$ cat src/rtl/io_irq_hub.sv
// Interrupt hub: registered src, edge/level pending, lowest-index priority, IDLE/REQ/CLR handshake.
// Reads return one cycle after r_en; writes land one cycle after w_en; no backpressure (strobe-driven bus).
module io_irq_hub #(
  parameter logic [7:0] IRQ_ADDRESS = 8'hC0,
  parameter int         NUM_SRC     = 4
) (
  input  logic               clk,
  input  logic               rst,
  input  logic [7:0]         din,
  input  logic [7:0]         address,
  input  logic               w_en,
  input  logic               r_en,
  output logic [7:0]         dout,
  input  logic [NUM_SRC-1:0] src,
  output logic [NUM_SRC-1:0] src_clr,
  output logic               irq,
  input  logic               irq_ack,
  output logic [2:0]         irq_vector
);

  localparam logic [7:0] ADDR_EN   = IRQ_ADDRESS;
  localparam logic [7:0] ADDR_PEND = IRQ_ADDRESS + 8'd1;
  localparam logic [7:0] ADDR_MODE = IRQ_ADDRESS + 8'd2;
  localparam logic [7:0] ADDR_VEC  = IRQ_ADDRESS + 8'd3;

  typedef enum logic [1:0] {
    S_IDLE = 2'd0,
    S_REQ  = 2'd1,
    S_CLR  = 2'd2
  } state_t;

  state_t             state_q, state_d;
  logic [NUM_SRC-1:0] en_q, en_d;
  logic [NUM_SRC-1:0] pend_q, pend_d;
  logic [NUM_SRC-1:0] mode_q, mode_d;
  logic [NUM_SRC-1:0] src_q, src_d;
  logic [NUM_SRC-1:0] src_prev_q, src_prev_d;
  logic [2:0]         vec_q, vec_d;
  logic [7:0]         dout_q, dout_d;

  logic [NUM_SRC-1:0] set_bits;
  logic [NUM_SRC-1:0] clr_bits;
  logic [NUM_SRC-1:0] active;
  logic [NUM_SRC-1:0] vec_oh;
  logic               vec_hit;
  logic [2:0]         sel;
  logic [7:0]         rd_val;
  logic               unused_din;

  // din bits at or above NUM_SRC are deliberately dropped.
  assign unused_din = ^din;

  always_comb begin
    active  = pend_q & en_q;
    vec_oh  = '0;
    sel     = '0;
    src_clr = '0;
    for (int i = NUM_SRC - 1; i >= 0; i--) begin
      if (active[i]) sel = 3'(i);
    end
    for (int i = 0; i < NUM_SRC; i++) begin
      vec_oh[i]  = (vec_q == 3'(i));
      src_clr[i] = (state_q == S_CLR) && (vec_q == 3'(i));
    end
    vec_hit = |(active & vec_oh);
  end

  always_comb begin
    rd_val = '0;
    if (address == ADDR_EN) begin
      rd_val[NUM_SRC-1:0] = en_q;
    end else if (address == ADDR_PEND) begin
      rd_val[NUM_SRC-1:0] = pend_q;
    end else if (address == ADDR_MODE) begin
      rd_val[NUM_SRC-1:0] = mode_q;
    end else if (address == ADDR_VEC) begin
      rd_val = {(state_q == S_REQ), 4'b0000, vec_q};
    end
  end

  always_comb begin
    src_d      = src;
    src_prev_d = src_q;
    en_d       = en_q;
    mode_d     = mode_q;
    state_d    = state_q;
    vec_d      = vec_q;
    dout_d     = r_en ? rd_val : 8'h00;
    clr_bits   = '0;
    set_bits   = (src_q & ~src_prev_q & mode_q) | (src_q & ~mode_q);

    if (w_en) begin
      if (address == ADDR_EN)   en_d     = din[NUM_SRC-1:0];
      if (address == ADDR_MODE) mode_d   = din[NUM_SRC-1:0];
      if (address == ADDR_PEND) clr_bits = din[NUM_SRC-1:0];
    end

    case (state_q)
      S_IDLE: begin
        if (|active) begin
          vec_d   = sel;
          state_d = S_REQ;
        end
      end
      S_REQ: begin
        // Losing the serviced bit before ack withdraws the request.
        if (!vec_hit) begin
          state_d = S_IDLE;
        end else if (irq_ack) begin
          clr_bits = clr_bits | vec_oh;
          state_d  = S_CLR;
        end
      end
      S_CLR:   state_d = S_IDLE;
      default: state_d = S_IDLE;
    endcase

    // A set in the same cycle as a clear keeps the bit pending.
    pend_d = (pend_q & ~clr_bits) | set_bits;
  end

  always_ff @(posedge clk) begin
    if (rst) begin
      state_q    <= S_IDLE;
      en_q       <= '0;
      pend_q     <= '0;
      mode_q     <= '0;
      src_q      <= '0;
      src_prev_q <= '0;
      vec_q      <= '0;
      dout_q     <= '0;
    end else begin
      state_q    <= state_d;
      en_q       <= en_d;
      pend_q     <= pend_d;
      mode_q     <= mode_d;
      src_q      <= src_d;
      src_prev_q <= src_prev_d;
      vec_q      <= vec_d;
      dout_q     <= dout_d;
    end
  end

  assign irq        = (state_q == S_REQ);
  assign irq_vector = vec_q;
  assign dout       = dout_q;

endmodule

$ cat config.mk
export PLATFORM = ihp-sg13g2
export DESIGN_NAME = io_irq_hub
export DESIGN_NICKNAME = d
export VERILOG_FILES = /design/src/rtl/io_irq_hub.sv
export SDC_FILE = /design/constraint.sdc
export NUM_CORES = 1
export LEC_CHECK = 0
export BUFFER_PORTS_ARGS = -buffer_cell sg13g2_buf_2
export CORE_ASPECT_RATIO = 0.75
export CORE_MARGIN = 25
export CORE_UTILIZATION = 45
export CTS_CLUSTER_SIZE = 5
export DETAILED_ROUTE_END_ITERATION = 10
export GPL_TIMING_DRIVEN = 0
export HOLD_SLACK_MARGIN = 0.15
export PLACE_DENSITY = 0.78
export SLEW_MARGIN = 25
export SYNTH_ARGS = -nofsm -noshare
export SYNTH_HDL_FRONTEND = slang
export SYNTH_SLANG_ARGS = --single-unit
export TNS_END_PERCENT = 30
$ cat constraint.sdc
create_clock -name clk -period 1.4 [get_ports clk]
set_input_delay 0.28 -clock clk [delete_from_list [all_inputs] [get_ports clk]]
set_output_delay 0.28 -clock clk [all_outputs]
set_load 0.02 [all_outputs]
$ cat ihp-sg13g2_excerpts/config.mk
# From ihp-sg13g2/config.mk (excerpt)
# A value set with ?= is a default, which the design's own settings replace.
export DONT_USE_CELLS += \
sg13g2_lgcp_1 \
sg13g2_sighold \
sg13g2_slgcp_1 \
sg13g2_dfrbp_2
export IO_PLACER_V ?= Metal2
export IO_PLACER_H ?= Metal3
export CORE_MARGIN ?= 17.5
export PLACE_DENSITY ?= 0.65
export MIN_ROUTING_LAYER    ?= Metal2
export MAX_ROUTING_LAYER    ?= Metal5
$ cat ihp-sg13g2_excerpts/tech.lef
# From ihp-sg13g2/lef/sg13g2_tech.lef (excerpt)
LAYER Metal2
  TYPE ROUTING ;
  DIRECTION VERTICAL ;
  PITCH 0.48 ;
  WIDTH 0.20 ;
END Metal2
LAYER Metal3
  TYPE ROUTING ;
  DIRECTION HORIZONTAL ;
  PITCH 0.42 ;
  WIDTH 0.20 ;
END Metal3
LAYER Metal4
  TYPE ROUTING ;
  DIRECTION VERTICAL ;
  PITCH 0.48 ;
  WIDTH 0.20 ;
END Metal4
LAYER Metal5
  TYPE ROUTING ;
  DIRECTION HORIZONTAL ;
  PITCH 0.42 ;
  WIDTH 0.20 ;
END Metal5
# From ihp-sg13g2/lef/sg13g2_stdcell.lef (excerpt)
SITE CoreSite
  CLASS CORE ;
  SIZE 0.48 BY 3.78 ;
END CoreSite
$ cat ihp-sg13g2_excerpts/setRC.tcl
# From ihp-sg13g2/setRC.tcl (excerpt)
# kohm/um and pF/um, for estimates until the routed wires are extracted.
set_layer_rc -layer Metal2 -resistance 2.53519E-03 -capacitance 1.69121E-04
set_layer_rc -layer Metal3 -resistance 1.54329E-03 -capacitance 1.82832E-04
set_layer_rc -layer Metal4 -resistance 6.31424E-04 -capacitance 1.66454E-04
set_layer_rc -layer Metal5 -resistance 6.84051E-04 -capacitance 8.57431E-05
set_wire_rc -signal -resistance 2.07259E-03 -capacitance 1.73072E-04
set_wire_rc -clock -resistance 2.48603E-03 -capacitance 1.44812E-04
$ cat ihp-sg13g2_excerpts/cells.lib
/* An excerpt, not the whole library; the values are those that the flow read. Cells: for some kinds
   of gate, the type with the most instances after synthesis (run 1). Some cells of the worst setup
   path after synthesis (run 1) are included. Delay tables are given for some arcs of that path.
   Where several tables fit an arc's edges, the slowest sets its delay; tables that set no delay on
   this path are left out. Further tables are examples, with their first few index points only.
   Other cells, attributes and tables are omitted. */
/* ihp-sg13g2/lib/sg13g2_stdcell_typ_1p20V_25C.lib */
library (sg13g2_stdcell_typ_1p20V_25C) {
  delay_model : table_lookup;
  capacitive_load_unit (1,pf);
  leakage_power_unit : "1pW";
  time_unit : "1ns";
  voltage_unit : "1V";
  input_threshold_pct_fall : 50;
  input_threshold_pct_rise : 50;
  nom_temperature : 25;
  nom_voltage : 1.2;
  output_threshold_pct_fall : 50;
  output_threshold_pct_rise : 50;
  slew_lower_threshold_pct_fall : 20;
  slew_lower_threshold_pct_rise : 20;
  slew_upper_threshold_pct_fall : 80;
  slew_upper_threshold_pct_rise : 80;
  operating_conditions (sg13g2_stdcell_typ_1p20V_25C) {
    process : 1;
    temperature : 25;
    voltage : 1.2;
  }
  lu_table_template (TIMING_DELAY_7x7ds1) {
    variable_1 : input_net_transition;
    variable_2 : total_output_net_capacitance;
  }
  power_lut_template (passive_POWER_7x1ds1) {
    variable_1 : input_transition_time;
  }
  cell (sg13g2_and2_1) {
    area : 9.072;
    cell_leakage_power : 137.61;
    pin (X) {
      direction : "output";
      function : "(A*B)";
      max_capacitance : 0.3;
    }
    pin (A) {
      direction : "input";
      capacitance : 0.00254256;
    }
    pin (B) {
      direction : "input";
      capacitance : 0.00253612;
    }
  }
  cell (sg13g2_and4_2) {
    area : 16.3296;
    pin (X) {
      direction : "output";
      function : "(A*B*C*D)";
      max_capacitance : 0.6;
      timing () {
        related_pin : "C";
        timing_sense : positive_unate;
        timing_type : combinational;
        cell_rise (TIMING_DELAY_7x7ds1) {
          index_1 ("0.0186, 0.0966, 0.174, 0.3294, 0.6408, 1.263, 2.5074");
          index_2 ("0.001, 0.0468, 0.078, 0.1296, 0.216, 0.36, 0.6");
          values ( \
            "0.164102, 0.26281, 0.310518, 0.384186, 0.50492, 0.704782, 1.03735", \
            "0.193103, 0.292539, 0.340481, 0.414482, 0.535171, 0.735165, 1.06751", \
            "0.216531, 0.317117, 0.364783, 0.438867, 0.559717, 0.759816, 1.09211", \
            "0.254728, 0.358528, 0.406767, 0.480894, 0.602009, 0.801888, 1.13449", \
            "0.314731, 0.423901, 0.473836, 0.548206, 0.669364, 0.869569, 1.20195", \
            "0.400302, 0.522698, 0.574139, 0.648452, 0.769316, 0.97, 1.30226", \
            "0.518775, 0.662981, 0.719697, 0.79917, 0.922077, 1.12172, 1.45368" \
          );
        }
      }
    }
    pin (A) {
      direction : "input";
      capacitance : 0.00237367;
    }
    pin (B) {
      direction : "input";
      capacitance : 0.00249258;
    }
    pin (C) {
      direction : "input";
      capacitance : 0.00249039;
    }
    pin (D) {
      direction : "input";
      capacitance : 0.0024971;
    }
  }
  cell (sg13g2_dfrbpq_1) {
    area : 48.9888;
    cell_leakage_power : 510.516;
    pin (Q) {
      direction : "output";
      function : "IQ";
      max_capacitance : 0.3;
    }
    pin (CLK) {
      direction : "input";
      capacitance : 0.00276968;
      internal_power () {
        rise_power (passive_POWER_7x1ds1) {
          index_1 ("0.0186, 0.0966");
          values ( \
            "0.0110468, 0.0106605" \
          );
        }
      }
    }
    pin (D) {
      direction : "input";
      capacitance : 0.00141962;
    }
    pin (RESET_B) {
      direction : "input";
      capacitance : 0.00508666;
    }
    ff (IQ,IQN) {
      clear : "RESET_B'";
      clocked_on : "CLK";
      next_state : "D";
    }
  }
  cell (sg13g2_mux2_1) {
    area : 18.144;
    cell_leakage_power : 246.339;
    pin (X) {
      direction : "output";
      function : "(!S*A0)+(S*A1)";
      max_capacitance : 0.3;
      timing () {
        related_pin : "S";
        timing_sense : negative_unate;
        timing_type : combinational;
        when : "(A0 * !A1)";
        cell_fall (TIMING_DELAY_7x7ds1) {
          index_1 ("0.0186, 0.0966, 0.174, 0.3294, 0.6408, 1.263, 2.5074");
          index_2 ("0.001, 0.0234, 0.039, 0.0648, 0.108, 0.18, 0.3");
          values ( \
            "0.138607, 0.204684, 0.240811, 0.299048, 0.395457, 0.555442, 0.821987", \
            "0.171992, 0.237997, 0.274246, 0.332492, 0.428918, 0.58914, 0.855724", \
            "0.193266, 0.259153, 0.295551, 0.353757, 0.450214, 0.610351, 0.876965", \
            "0.223782, 0.289763, 0.326061, 0.384371, 0.480781, 0.640974, 0.90745", \
            "0.268417, 0.334422, 0.370815, 0.429111, 0.525507, 0.685743, 0.952196", \
            "0.330238, 0.396961, 0.433315, 0.491585, 0.588106, 0.748273, 1.01484", \
            "0.412935, 0.481315, 0.517845, 0.576458, 0.672935, 0.833431, 1.0999" \
          );
        }
      }
    }
    pin (A0) {
      direction : "input";
      capacitance : 0.00278055;
    }
    pin (A1) {
      direction : "input";
      capacitance : 0.00288461;
    }
    pin (S) {
      direction : "input";
      capacitance : 0.00505031;
    }
  }
  cell (sg13g2_nand2_1) {
    area : 7.2576;
    cell_leakage_power : 81.2456;
    pin (Y) {
      direction : "output";
      function : "!(A*B)";
      max_capacitance : 0.3;
    }
    pin (A) {
      direction : "input";
      capacitance : 0.00288593;
    }
    pin (B) {
      direction : "input";
      capacitance : 0.00297812;
    }
  }
  cell (sg13g2_nor2b_1) {
    area : 9.072;
    cell_leakage_power : 130.258;
    pin (Y) {
      direction : "output";
      function : "!(A+!B_N)";
      max_capacitance : 0.3;
    }
    pin (A) {
      direction : "input";
      capacitance : 0.00292348;
    }
    pin (B_N) {
      direction : "input";
      capacitance : 0.00226593;
    }
  }
}
==> Word level (Yosys, flattened, before mapping) <==
Index checks and enable logic that the tools add are counted.
{ "op_classes": {"eq_ne": 11, "mux": 17, "bitwise_logic": 14, "n_reduce_logical": 15} }
{ "ops": {"columns": ["cell", "n"], "rows": [
  ["8-bit == test (second input constant)", 4],
  ["4-bit two-way mux", 8],
  ["4-bit AND", 6],
  ["3-bit two-way mux", 4],
  ["4-bit NOT", 3],
  ["4-bit bitwise OR", 3],
  ["2-bit two-way mux", 4],
  ["2-bit AND reduction", 4],
  ["4-bit OR reduction", 2],
  ["3-bit by 2-bit == test with 1-bit output (second input constant)", 2],
  ["6-bit OR reduction", 1],
  ["5-bit OR reduction", 1],
  ["1-bit logical AND", 4],
  ["2-bit one-hot mux with 2 select lines", 1],
  ["3-bit by 1-bit == test with 1-bit output (second input constant)", 1],
  ["3-bit logical NOT", 1],
  ["3-bit != test (second input constant)", 1],
  ["2-bit by 1-bit == test with 1-bit output (second input constant)", 1],
  ["2-bit == test (second input constant)", 1],
  ["2-bit logical NOT", 1],
  ["2-bit != test (second input constant)", 1],
  ["1-bit NOT", 2],
  ["2-bit OR reduction", 1]
]} }
{ "totals": {"register_bits": 33, "inputBits": 25, "out_inout_bits": 16, "elab_cells": 67} }

==> Logic depth before layout (Yosys ltp) <==
Gate-level depths: netlist (run 1).
{ "logic_depth": {"word_depth": 10, "ltp_mapped": 5, "ltp_nobuf": 4} }

==> Worst setup path after synthesis (run 1) <==
Ideal clock, no wire load.
{ "synth_timing": {"kind": "input port to flip-flop", "startpoint": "input address[7]", "endpoint": "register mode_q[0]", "setup_time_ns": 0.122, "arrival_time_ns": 0.935, "required_time_ns": 1.278, "path_slack_ns": 0.343, "path_stages": 5, "n_path_buf": 1, "path_cell_list": "and2_2 -> and4_2 -> and3_1 -> buf_4 -> mux2_1"} }
{ "synth_between": {"elab_chain_len": 2} }
{ "synth_rtl": {"columns": ["item", "line_no", "text"], "rows": [
  ["start, declared", "10", "input logic [7:0] address,"],
  ["8-bit == test", "94", "if (address == ADDR_MODE) mode_d = din[NUM_SRC-1:0];"],
  ["2-bit AND reduction (no line)", null, null],
  ["end signal, assigned", "136", "mode_q <= mode_d;"],
  ["end, declared", "35", "logic [NUM_SRC-1:0] mode_q, mode_d;"]
]} }
Every way passes these cells.
A chain may end at the register's enable or synchronous reset.

==> Worst setup path in the final report (run 1) <==
{ "layout_timing": {"startpoint": "register vec_q[0] (netlist: irq_vector[0])", "endpoint": "output src_clr[3]"} }
{ "layout_between": {"elab_chain_len": 2} }
{ "layout_rtl": {"columns": ["item", "line_no", "text"], "rows": [
  ["start, declared", "38", "logic [2:0] vec_q, vec_d;"],
  ["start signal, assigned", "139", "vec_q <= vec_d;"],
  ["3-bit by 2-bit == test with 1-bit output", "63", "src_clr[i] = (state_q == S_CLR) && (vec_q == 3'(i));"],
  ["1-bit logical AND", "63", null],
  ["end, declared", "15", "output logic [NUM_SRC-1:0] src_clr,"]
]} }
Every way passes these cells.

==> Use of the excerpt's cells after synthesis (run 1) <==
{ "synth_cell_usage": {"columns": ["lib_cell", "n", "area_um2"], "rows": [
  ["dfrbpq_1", 29, 1420.7],
  ["nor2b_1", 28, 254.0],
  ["and2_1", 11, 99.8],
  ["mux2_1", 10, 181.4],
  ["nand2_1", 10, 72.6],
  ["and4_2", 1, 16.3],
  ["other types (24)", 61, 698.4],
  ["all cells", 150, 2743.2]
]} }

==> Cell delays on the worst setup path before layout (run 1) <==
Ideal clock, no wire load.
{ "synth_path_start": {"kind": "input port to flip-flop", "input_arrival_ns": 0.2800} }
{ "synth_path_arcs": {"columns": ["lib_cell", "arc", "edge_in_out", "input_slew_ns", "fanout", "output_load_pF", "cell_delay_ns"], "rows": [
  ["and2_2", "B->X", "rise->rise", 0.0000, 3, 0.0082, 0.0906],
  ["and4_2", "C->X", "rise->rise", 0.0354, 4, 0.0115, 0.1930],
  ["and3_1", "C->X", "rise->rise", 0.0586, 1, 0.0039, 0.1275],
  ["buf_4", "A->X", "rise->rise", 0.0359, 4, 0.0204, 0.0960],
  ["mux2_1", "S->X", "rise->fall", 0.0382, 1, 0.0014, 0.1482]
]} }
{ "synth_path_end": {"arrival_time_ns": 0.9353, "required_time_ns": 1.2782, "path_slack_ns": 0.3428} }

==> out/metrics.yaml, run 1 <==
crit_path_max_incr_delay_ns: 0.26
die-area_um2: 16490
maxSlewHeadroom: 0.8986
hp-class: "in -> reg"
p_leak_uw: 0.1583
combPwrFrac: 0.053
hold_buffers: 0
ant_nets: 0
cp.required_ns: 1.12
status: "completed"
synth_seq_cells: 29
dp_hpwl_mm: 4.266
avgViaCountPerCell: 5.151
vias: 1159
hold_viol: 0
fin_ws_ns: 0.2802
start_util: 0.4782
crit_buf_inv: 2
power_density_nw_per_um2: 495.9
swShare: 0.1556
fin_setup_tns_ns: 0
grt_overflow: 0
antenna_found_initial: 0
crit_chain: "inv_1 -> nor3_1 -> buf_2"
p_switching_uw: 262.5
dp.cells: 213
cts.sinks: 29
ys_seq_area_frac: 0.5179
drc_errors: 0
clock-root-buffer: "buf_4"
cp_max_fo: 8
clk_pin_slew_worst_paths_ns: 0.04
taps: 0
numCtsBuffers: 9
grt_use_total: 0.04769
post-route-period-util: 0.7998
fmax_mhz: 893.0
slowest_stage: "dfrbpq_1"
die_w_um: 140.2
worstSetupEndpointType: "output pin"
post-cts-setup-buffers: 0
avgSynthCellArea_um2: 18.29
arrival_ns: 0.84
layout_min_cycle_time_ns: 1.120
rsz0062_at_grt: "false"
dpl_worst_slack_ns: 0.2181
netlist_area_um2: 2743
wl_per_cell_um: 23.89
die_h_um: 117.6
seqPwrFrac: 0.680
area_growth_syn_to_layout_pct: 24.01
cts_resized: 0
detail_route.first_pass.iterations: 4
clkPwrFrac: 0.266
drt_wl_total_mm: 5.376
drive_gt1_frac: 0.2133
clk_latency_ns: 0.22
setup_viol: 0
diodes: 0
fanout_violations: 0
cts_buffer_depth: 2
std_cell_rows: 17
ios: 41
drt_iter0_markers: 71
io_buffers: 30
crit_path_start_kind: "register"
ctsHtreeMaxLevel: 3
tightest_slew_ns: 0.2542
ir_drop_v: 0.003163
grt_pass1_vias: 1243
cts_tree: "built"
max_cap_violations: 0
final-instance-count-excl-fill: 225
grt_pass1_wl_mm: 8.272
nets: 249
synth_cell_types: 30
core_um2: 5737
synth-main-ff-cell: "dfrbpq_1"
crit_type: "reg -> out"
critical_path.top_delay_family: "flip-flops"
synthCells: 150
skew_ns: 0.006864
finalMaxSlewViolations: 0
yosysWarnings: 1
grt_max_degree: 9
internal-power_uw: 1424
gp_congestion: 0.5432
==> power groups by stage <==
| stage | registers [µW] | clock network, µW | logic [µW] |
|---|---|---|---|
| global route | 1150 | 510 | 100 |
| floorplan | 1160 | 0 | 57.2 |
| finish | 1150 | 449 | 90.1 |
| detailed placement | 1160 | 0 | 88.1 |
| global placement | 1160 | 0 | 85.0 |
| CTS | 1150 | 459 | 88.5 |
==> registers in the layout (all words and copies together), names as in the netlist <==
name	cells
en_q	4
mode_q	4
src_prev_q	4
state_q	2
src_prev_d	4
dout	5
pend_q	4
irq_vector	2
==> through the flow <==
step	utilization	power, µW	hold slack, ns	area (µm²)
global placement	0.5648	1244	0.2621	3241
finish	0.5930	1687	0.2067	3402
detailed placement	0.5674	1248	0.2651	3255
CTS	0.5930	1695	0.1985	3402
floorplan	-	1214	0.2548	2968
global route	0.5930	1757	0.1822	3402
==> cells in the mapped netlist (2+ instances only) <==
library cell	number	area [µm²]
nand2_1	10	72.58
inv_1	3	16.33
nor2_2	2	21.77
a22oi_1	4	43.39
nand4_1	3	32.66
o21ai_1	4	36.29
a21o_1	4	50.80
nand2b_1	2	18.14
and4_1	5	72.58
mux2_1	10	181.4
nor2_1	4	29.03
nor3_1	3	27.22
dfrbpq_1	29	1421
and2_1	11	99.79
a21oi_1	5	45.36
mux4_1	3	114.3
buf_1	7	50.80
buf_4	2	29.03
nor2b_1	28	254.0
==> layer usage <==
layer / global-route usage / vias up / routed length (µm)
Metal2: 0.1129 / 487 / 2715
Metal1: - / 656 / -
Metal3: 0.08124 / 16 / 2607
Metal4: 0 / 0 / 53
Metal5: 0 / - / 0
==> layout by cell type, fill, tap and decap left out <==
cell type / count
buf_4: 11
nor3_2: 1
o21ai_1: 4
nand2_1: 10
nor2_1: 4
nor3_1: 3
a21oi_1: 5
mux4_1: 3
nor2_2: 2
and4_1: 5
tielo: 4
and2_2: 1
nand4_1: 3
buf_1: 9
inv_2: 1
mux2_1: 10
tiehi: 29
a221oi_1: 1
buf_2: 30
and3_1: 1
nor2b_2: 1
dfrbpq_1: 29
nand3b_1: 1
a21o_1: 4
a22oi_1: 4
nor2b_1: 28
and2_1: 11
and4_2: 1
nand2b_1: 2
or2_1: 1
inv_1: 6
==> path summary, 6_finish.rpt <==
path	start	to	slack (ns)	cells past startpoint
setup / recovery	irq_vector[0]	src_clr[3]	0.28	3
hold / removal	src[3]	src_prev_d[3]	0.21	2
hold reg to reg	src_prev_d[2]	src_prev_q[2]	0.27	1
setup reg to reg	irq_vector[1]	pend_q[1]	0.31	4
==> cell families (layout without fill, tap and decap cells) <==
| logic type | after synthesis | after routing | share of synthesized area |
|---|---|---|---|
| other | 2 | 33 | 0.005291 |
| buffers and inverters | 13 | 57 | 0.03770 |
| and+or+nand+nor | 75 | 75 | 0.2619 |
| DFF | 29 | 29 | 0.5179 |
| muxes | 13 | 13 | 0.1078 |
| AOI/OAI and AO/OA | 18 | 18 | 0.06939 |
==> final cells by class <==
cell class | count | area, µm²
fillers | 325 | 2335
flip-flops and latches | 29 | 1421
multi-input cells | 106 | 1205
repair buffers | 32 | 286.7
tie cells | 33 | 239.5
clock buffers | 9 | 130.6
plain buffers | 9 | 79.83
inverters | 4 | 23.59
clock inverters | 3 | 16.33
Power figures use the tool's default switching activity.
==> run 2: changes to the inputs <==
PLACE_DENSITY = 0.81   (was 0.78)
clock period = 0.95 ns   (was 1.4 ns; I/O delays follow)
==> out/metrics.yaml, run 2 (synthesis gave the netlist of run 1 again) <==
status: "finished with violations"
failed_checks: "setup timing"
layout_min_cycle_time_ns: 0.9920
ctsHtreeMaxLevel: 3  # unchanged
die_w_um: 140.2  # unchanged
largest_register_ffs: 5  # unchanged
die_h_um: 117.6  # unchanged
ant_nets: 0  # unchanged
drc_errors: 0  # unchanged
multi_input_area_um2: 1236  # +2.6%
worstSetupEndpointType: "register"
cts.sinks: 29  # unchanged
numCtsBuffers: 9  # unchanged
start_util: 0.4782  # unchanged
route.layer.metal2.wl_mm: 2.689  # -0.96%
io_buffers: 30  # unchanged
crit_path_max_incr_delay_ns: 0.24  # -0.02 ns
nets: 261  # +4.8%
wl_metal3_mm: 2.672  # +2.5%
finalMaxSlewViolations: 0  # unchanged
setup_viol: 3  # +3
fin_area_um2: 3658  # +7.5%
hold_viol: 0  # unchanged
power_density_nw_per_um2: 697.0  # +41%
clk_latency_ns: 0.22  # about the same
area_growth_syn_to_layout_pct: 33.33
clk_pin_slew_worst_paths_ns: 0.04  # about the same
detail_route.first_pass.iterations: 4  # unchanged
drt_wl_total_mm: 5.474  # +1.8%
dpl-instance-area_um2: 3257  # about the same
diodes: 0  # unchanged
fin_ws_ns: -0.04204  # -0.3223 ns
regArea_um2: 1441  # +1.4%
maxSlewHeadroom: 0.9011  # +0.002521
slowest_stage: "mux4_1"
avgViaCountPerCell: 5.158  # +0.13%
tightest_slew_ns: 0.2479  # -0.006322 ns
gp_congestion: 0.5509  # +1.4%
ios: 41  # unchanged
skew_ns: 0.005684  # -0.001179 ns
dpl_worst_slack_ns: -0.1372  # -0.3554 ns
hp-class: "in -> reg"
drt_iter0_markers: 70  # -1.4%
taps: 0  # unchanged
crit_chain: "and2_1 -> mux4_1 -> a221oi_1 -> a21o_1"
utilization: 0.6376  # +0.04459
max_cap_violations: 0  # unchanged
clock-root-buffer: "buf_4"
grt_overflow: 0  # unchanged
ir_drop_v: 0.009428  # +200%
drive_gt1_frac: 0.2780  # +0.06467
cts_buffer_depth: 2  # unchanged
grt_use_total: 0.04848  # +0.0007928
p_leak_uw: 0.1498  # -5.4%
arrival_ns: 1.10  # +0.26 ns
antenna_found_initial: 0  # unchanged
dp_hpwl_mm: 4.227  # -0.91%
grt_pass1_wl_mm: 8.366  # +1.1%
cts_tree: "built"
wl_per_cell_um: 22.71  # -4.9%
final_cell_mix: "29 x tiehi, 29 x buf_2, 28 x nor2b_1"
post-route-period-util: 1.044
cp_max_fo: 6  # -2
fanout_violations: 0  # unchanged
rsz0062_at_grt: "true"
metal4_length_um: 112  # +110%
crit_type: "reg -> reg"
vias: 1243  # +7.2%
grt_max_degree: 9  # unchanged
std_cell_rows: 17  # unchanged
cp.required_ns: 1.05  # -0.07 ns
crit_path_start_kind: "register"
grt_pass1_vias: 1297  # +4.3%
fin_hold_ws_ns: 0.1841  # -0.02258 ns
fmax_mhz: 1008
die-area_um2: 16490  # unchanged
core_um2: 5737  # unchanged
nFillCells: 295  # -9.2%
run 2: per-stage QoR:
stage	TNS (ns)	cells	total power, µW
final	-0.06901	241	2550
after global placement	-1.275	211	1833
after global routing	-0.5445	241	2639
after floorplan	0	181	1790
after detailed placement	-1.277	213	1838
after CTS	-0.1252	237	2559
run 2: layer usage:
metal	track usage	part of all wire
Metal5	0	0
Metal4	0	0.020
Metal3	0.08489	0.49
Metal2	0.1118	0.49
run 2: power by group:
part	internal [µW]	switching, µW
Combinational	74.6	71.0
Clock	402	307
Sequential	1690	10.1
Total	2160	388
run 2: layout make-up:
| type | instances | area share |
|---|---|---|
| tie | 33 | 0.06548 |
| buffer | 9 | 0.02183 |
| multi-input combinational | 106 | 0.3378 |
| clock buffer | 13 | 0.04365 |
| clock inverter | 3 | 0.004464 |
| inverter | 4 | 0.007937 |
| timing repair buffer | 44 | 0.1250 |
| sequential | 29 | 0.3938 |
run 2: repair_timing:
action                                  in CTS  in global routing
setup buffers                                4                  3
endpoints found under the hold margin        4                  1
hold buffers                                 4                  1
pin swaps                                    3                  2
gates resized for setup                     13                  8
endpoints found under the setup margin       8                 13
run 2: final timing paths:
kind / cells after the start / slack, ns / from / endpoint
hold / removal: 2 / 0.18 / address[1] / dout[7]
setup reg to reg: 4 / -0.04 / pend_q[3] / pend_q[3]
setup / recovery: 4 / -0.04 / pend_q[3] / pend_q[3]
hold reg to reg: 1 / 0.28 / src_prev_d[0] / src_prev_q[0]
run 2: worst max-delay path: cells and delay by family, from the launching register on:
family | cells | cell delay [ns]
AO/OA/AOI/OAI | 2 | 0.33
multiplexers | 1 | 0.24
flip-flops | 1 | 0.20
AND/OR/NAND/NOR | 1 | 0.10
==> run 3: changes to the inputs <==
CELL_PAD_IN_SITES_DETAIL_PLACEMENT = 1   (was unset)
CELL_PAD_IN_SITES_GLOBAL_PLACEMENT = 1   (was unset)
CORE_UTILIZATION = 38   (was 45)
PLACE_DENSITY = 0.84   (was 0.81)
==> out/metrics.yaml, run 3 (synthesis gave the netlist of run 1 again) <==
post-route-period-util: 1.027  # -0.01749
die-area_um2: 18300  # +11%
ant_nets: 0  # unchanged
antenna_found_initial: 0  # unchanged
drc_errors: 0  # unchanged
setup_viol: 6  # +3
area_growth_syn_to_layout_pct: 32.41
grt_max_degree: 9  # unchanged
r2r.worst_path.cells: 4  # unchanged
power_density_nw_per_um2: 706.0  # +1.3%
clock-root-buffer: "buf_4"
dp.cells: 213  # unchanged
p_switching_uw: 404.8  # +4.4%
tightest_slew_ns: 0.2662  # +0.01830 ns
route.layer.metal2.wl_mm: 3.275  # +22%
numCtsBuffers: 9  # unchanged
final_cell_mix: "30 x buf_2, 29 x tiehi, 28 x nor2b_1"
rrSetupSlack_ns: -0.02  # +0.02 ns
worstSetupEndpointType: "output pin"
core_um2: 6998  # +22%
cts.sinks: 29  # unchanged
diodes: 0  # unchanged
start_util: 0.3920  # -0.08616
cp.required_ns: 0.76  # -0.29 ns
drt_iter0_markers: 71  # +1.4%
crit_chain: "nand2b_2 -> buf_8 -> nor3_2 -> buf_2"
dpl_worst_slack_ns: -0.1941  # -0.05684 ns
finalMaxSlewViolations: 0  # unchanged
die_w_um: 148.1  # +5.7%
crit_path_start: "state_q[0]"
drive_gt1_frac: 0.2899  # +0.01191
p_leak_uw: 0.2068  # +38%
vias: 1234  # -0.72%
r2r-start: "irq_vector[1]"
grt_overflow: 0  # unchanged
ir_drop_v: 0.004049  # -57%
detail_route.first_pass.iterations: 4  # unchanged
fanout_violations: 0  # unchanged
skew_ns: 0.006311  # +0.0006262 ns
wl_per_cell_um: 26.33  # +16%
maxSlewHeadroom: 0.8938  # -0.007297
clkPwrFrac: 0.281  # +0.003
avgViaCountPerCell: 5.185  # +0.53%
metal4_length_um: 128  # +14%
drt_wl_total_mm: 6.267  # +14%
combPwrFrac: 0.057  # about the same
max_cap_violations: 0  # unchanged
crit_path_start_kind: "register"
std_cell_rows: 19  # +2
rsz0062_at_grt: "true"
utilization: 0.5191  # -0.1185
hp-class: "in -> reg"
ctsHtreeMaxLevel: 3  # unchanged
cts_tree: "built"
die_h_um: 123.6  # +5.1%
seqPwrFrac: 0.661  # -0.004
crit_path_max_incr_delay_ns: 0.19  # -0.05 ns
wl_metal3_mm: 2.863  # +7.1%
fin_ws_ns: -0.02542  # +0.01662 ns
fmax_mhz: 1025  # +1.7%
hold_viol: 0  # unchanged
cp_max_fo: 4  # -2
grt_pass1_vias: 1291  # -0.46%
arrival_ns: 0.79  # -0.31 ns
grt_pass1_wl_mm: 9.324  # +11%
io_buffers: 30  # unchanged
internal-power_uw: 2160  # -0.11%
nets: 258  # -1.1%
clk_latency_ns: 0.22  # about the same
failed_checks: "setup timing"
slowest_stage: "dfrbpq_2"
clk_pin_slew_worst_paths_ns: 0.03  # about the same
layout_min_cycle_time_ns: 0.9754  # -0.01662 ns
endpoint: "src_clr[1]"
status: "finished with violations"
cts_buffer_depth: 2  # unchanged
gp_congestion: 0.5463  # -0.83%
swShare: 0.1578  # +0.005772
largest_register_ffs: 5  # unchanged
final_common_cell: "buf_2"
ios: 41  # unchanged
crit_type: "reg -> out"
dp_hpwl_mm: 4.857  # +15%
taps: 0  # unchanged
r2r-end: "pend_q[3]"
grt_use_total: 0.04762  # -0.0008628
final-instance-count-excl-fill: 238  # -1.2%
## run 3: metal layers
layer   track usage  vias to the layer above  share of wire
Metal1            -                      677              -
Metal2       0.1096                      540           0.52
Metal3      0.08165                       17           0.46
Metal4     0.002221                        0          0.020
Metal5            0                        -              0
## run 3: repair_timing
action	CTS	global route
hold buffers	4	0
pin swaps	4	2
endpoints found under the hold margin	4	0
gates cloned	0	0
setup buffers	4	1
resized for setup	11	11
endpoints found under the setup margin	9	13
## run 3: worst min-delay path by stage
stage                                to           from  depth (start not counted)  slack [ns]
after floorplan           src_prev_q[0]  src_prev_d[0]                          1        0.25
after CTS                    state_q[1]        irq_ack                          2        0.16
after detailed placement  src_prev_q[0]  src_prev_d[0]                          1        0.27
final                        state_q[1]        irq_ack                          2        0.19
after global placement    src_prev_q[1]  src_prev_d[1]                          1        0.26
after global routing         state_q[1]        irq_ack                          2        0.18
## run 3: critical path, delay by kind of cell (launching register included)
kind,cells,cell delay (ns)
buffers and inverters,2,0.21
flip-flops,1,0.19
AND/OR/NAND/NOR,2,0.18
## run 3: area by class of cell
cell class | count | area, µm²
fill | 476 | 3366
sequential | 29 | 1441
multi-input combinational | 106 | 1246
timing repair buffer | 41 | 420.9
tie | 33 | 239.5
clock buffer | 13 | 159.7
buffer | 9 | 79.83
inverter | 4 | 29.03
clock inverter | 3 | 16.33
## run 3: metrics by stage
stage	total power (µW)	cell area (µm²)	setup TNS [ns]	hold WS, ns
final	2564	3632	-0.07498	0.1891
after global routing	2660	3632	-0.4672	0.1753
after CTS	2574	3585	-0.04693	0.1627
after detailed placement	1842	3257	-1.580	0.2658
after global placement	1835	3242	-1.326	0.2623
after floorplan	1790	2970	0	0.2548
## run 3: power by group through the flow
| stage | Clock, µW | Combinational [µW] | Sequential, µW |
|---|---|---|---|
| floorplan | 0 | 84.2 | 1710 |
| global placement | 0 | 127 | 1710 |
| detailed placement | 0 | 133 | 1710 |
| CTS | 737 | 143 | 1690 |
| global route | 801 | 164 | 1700 |
| finish | 721 | 147 | 1700 |
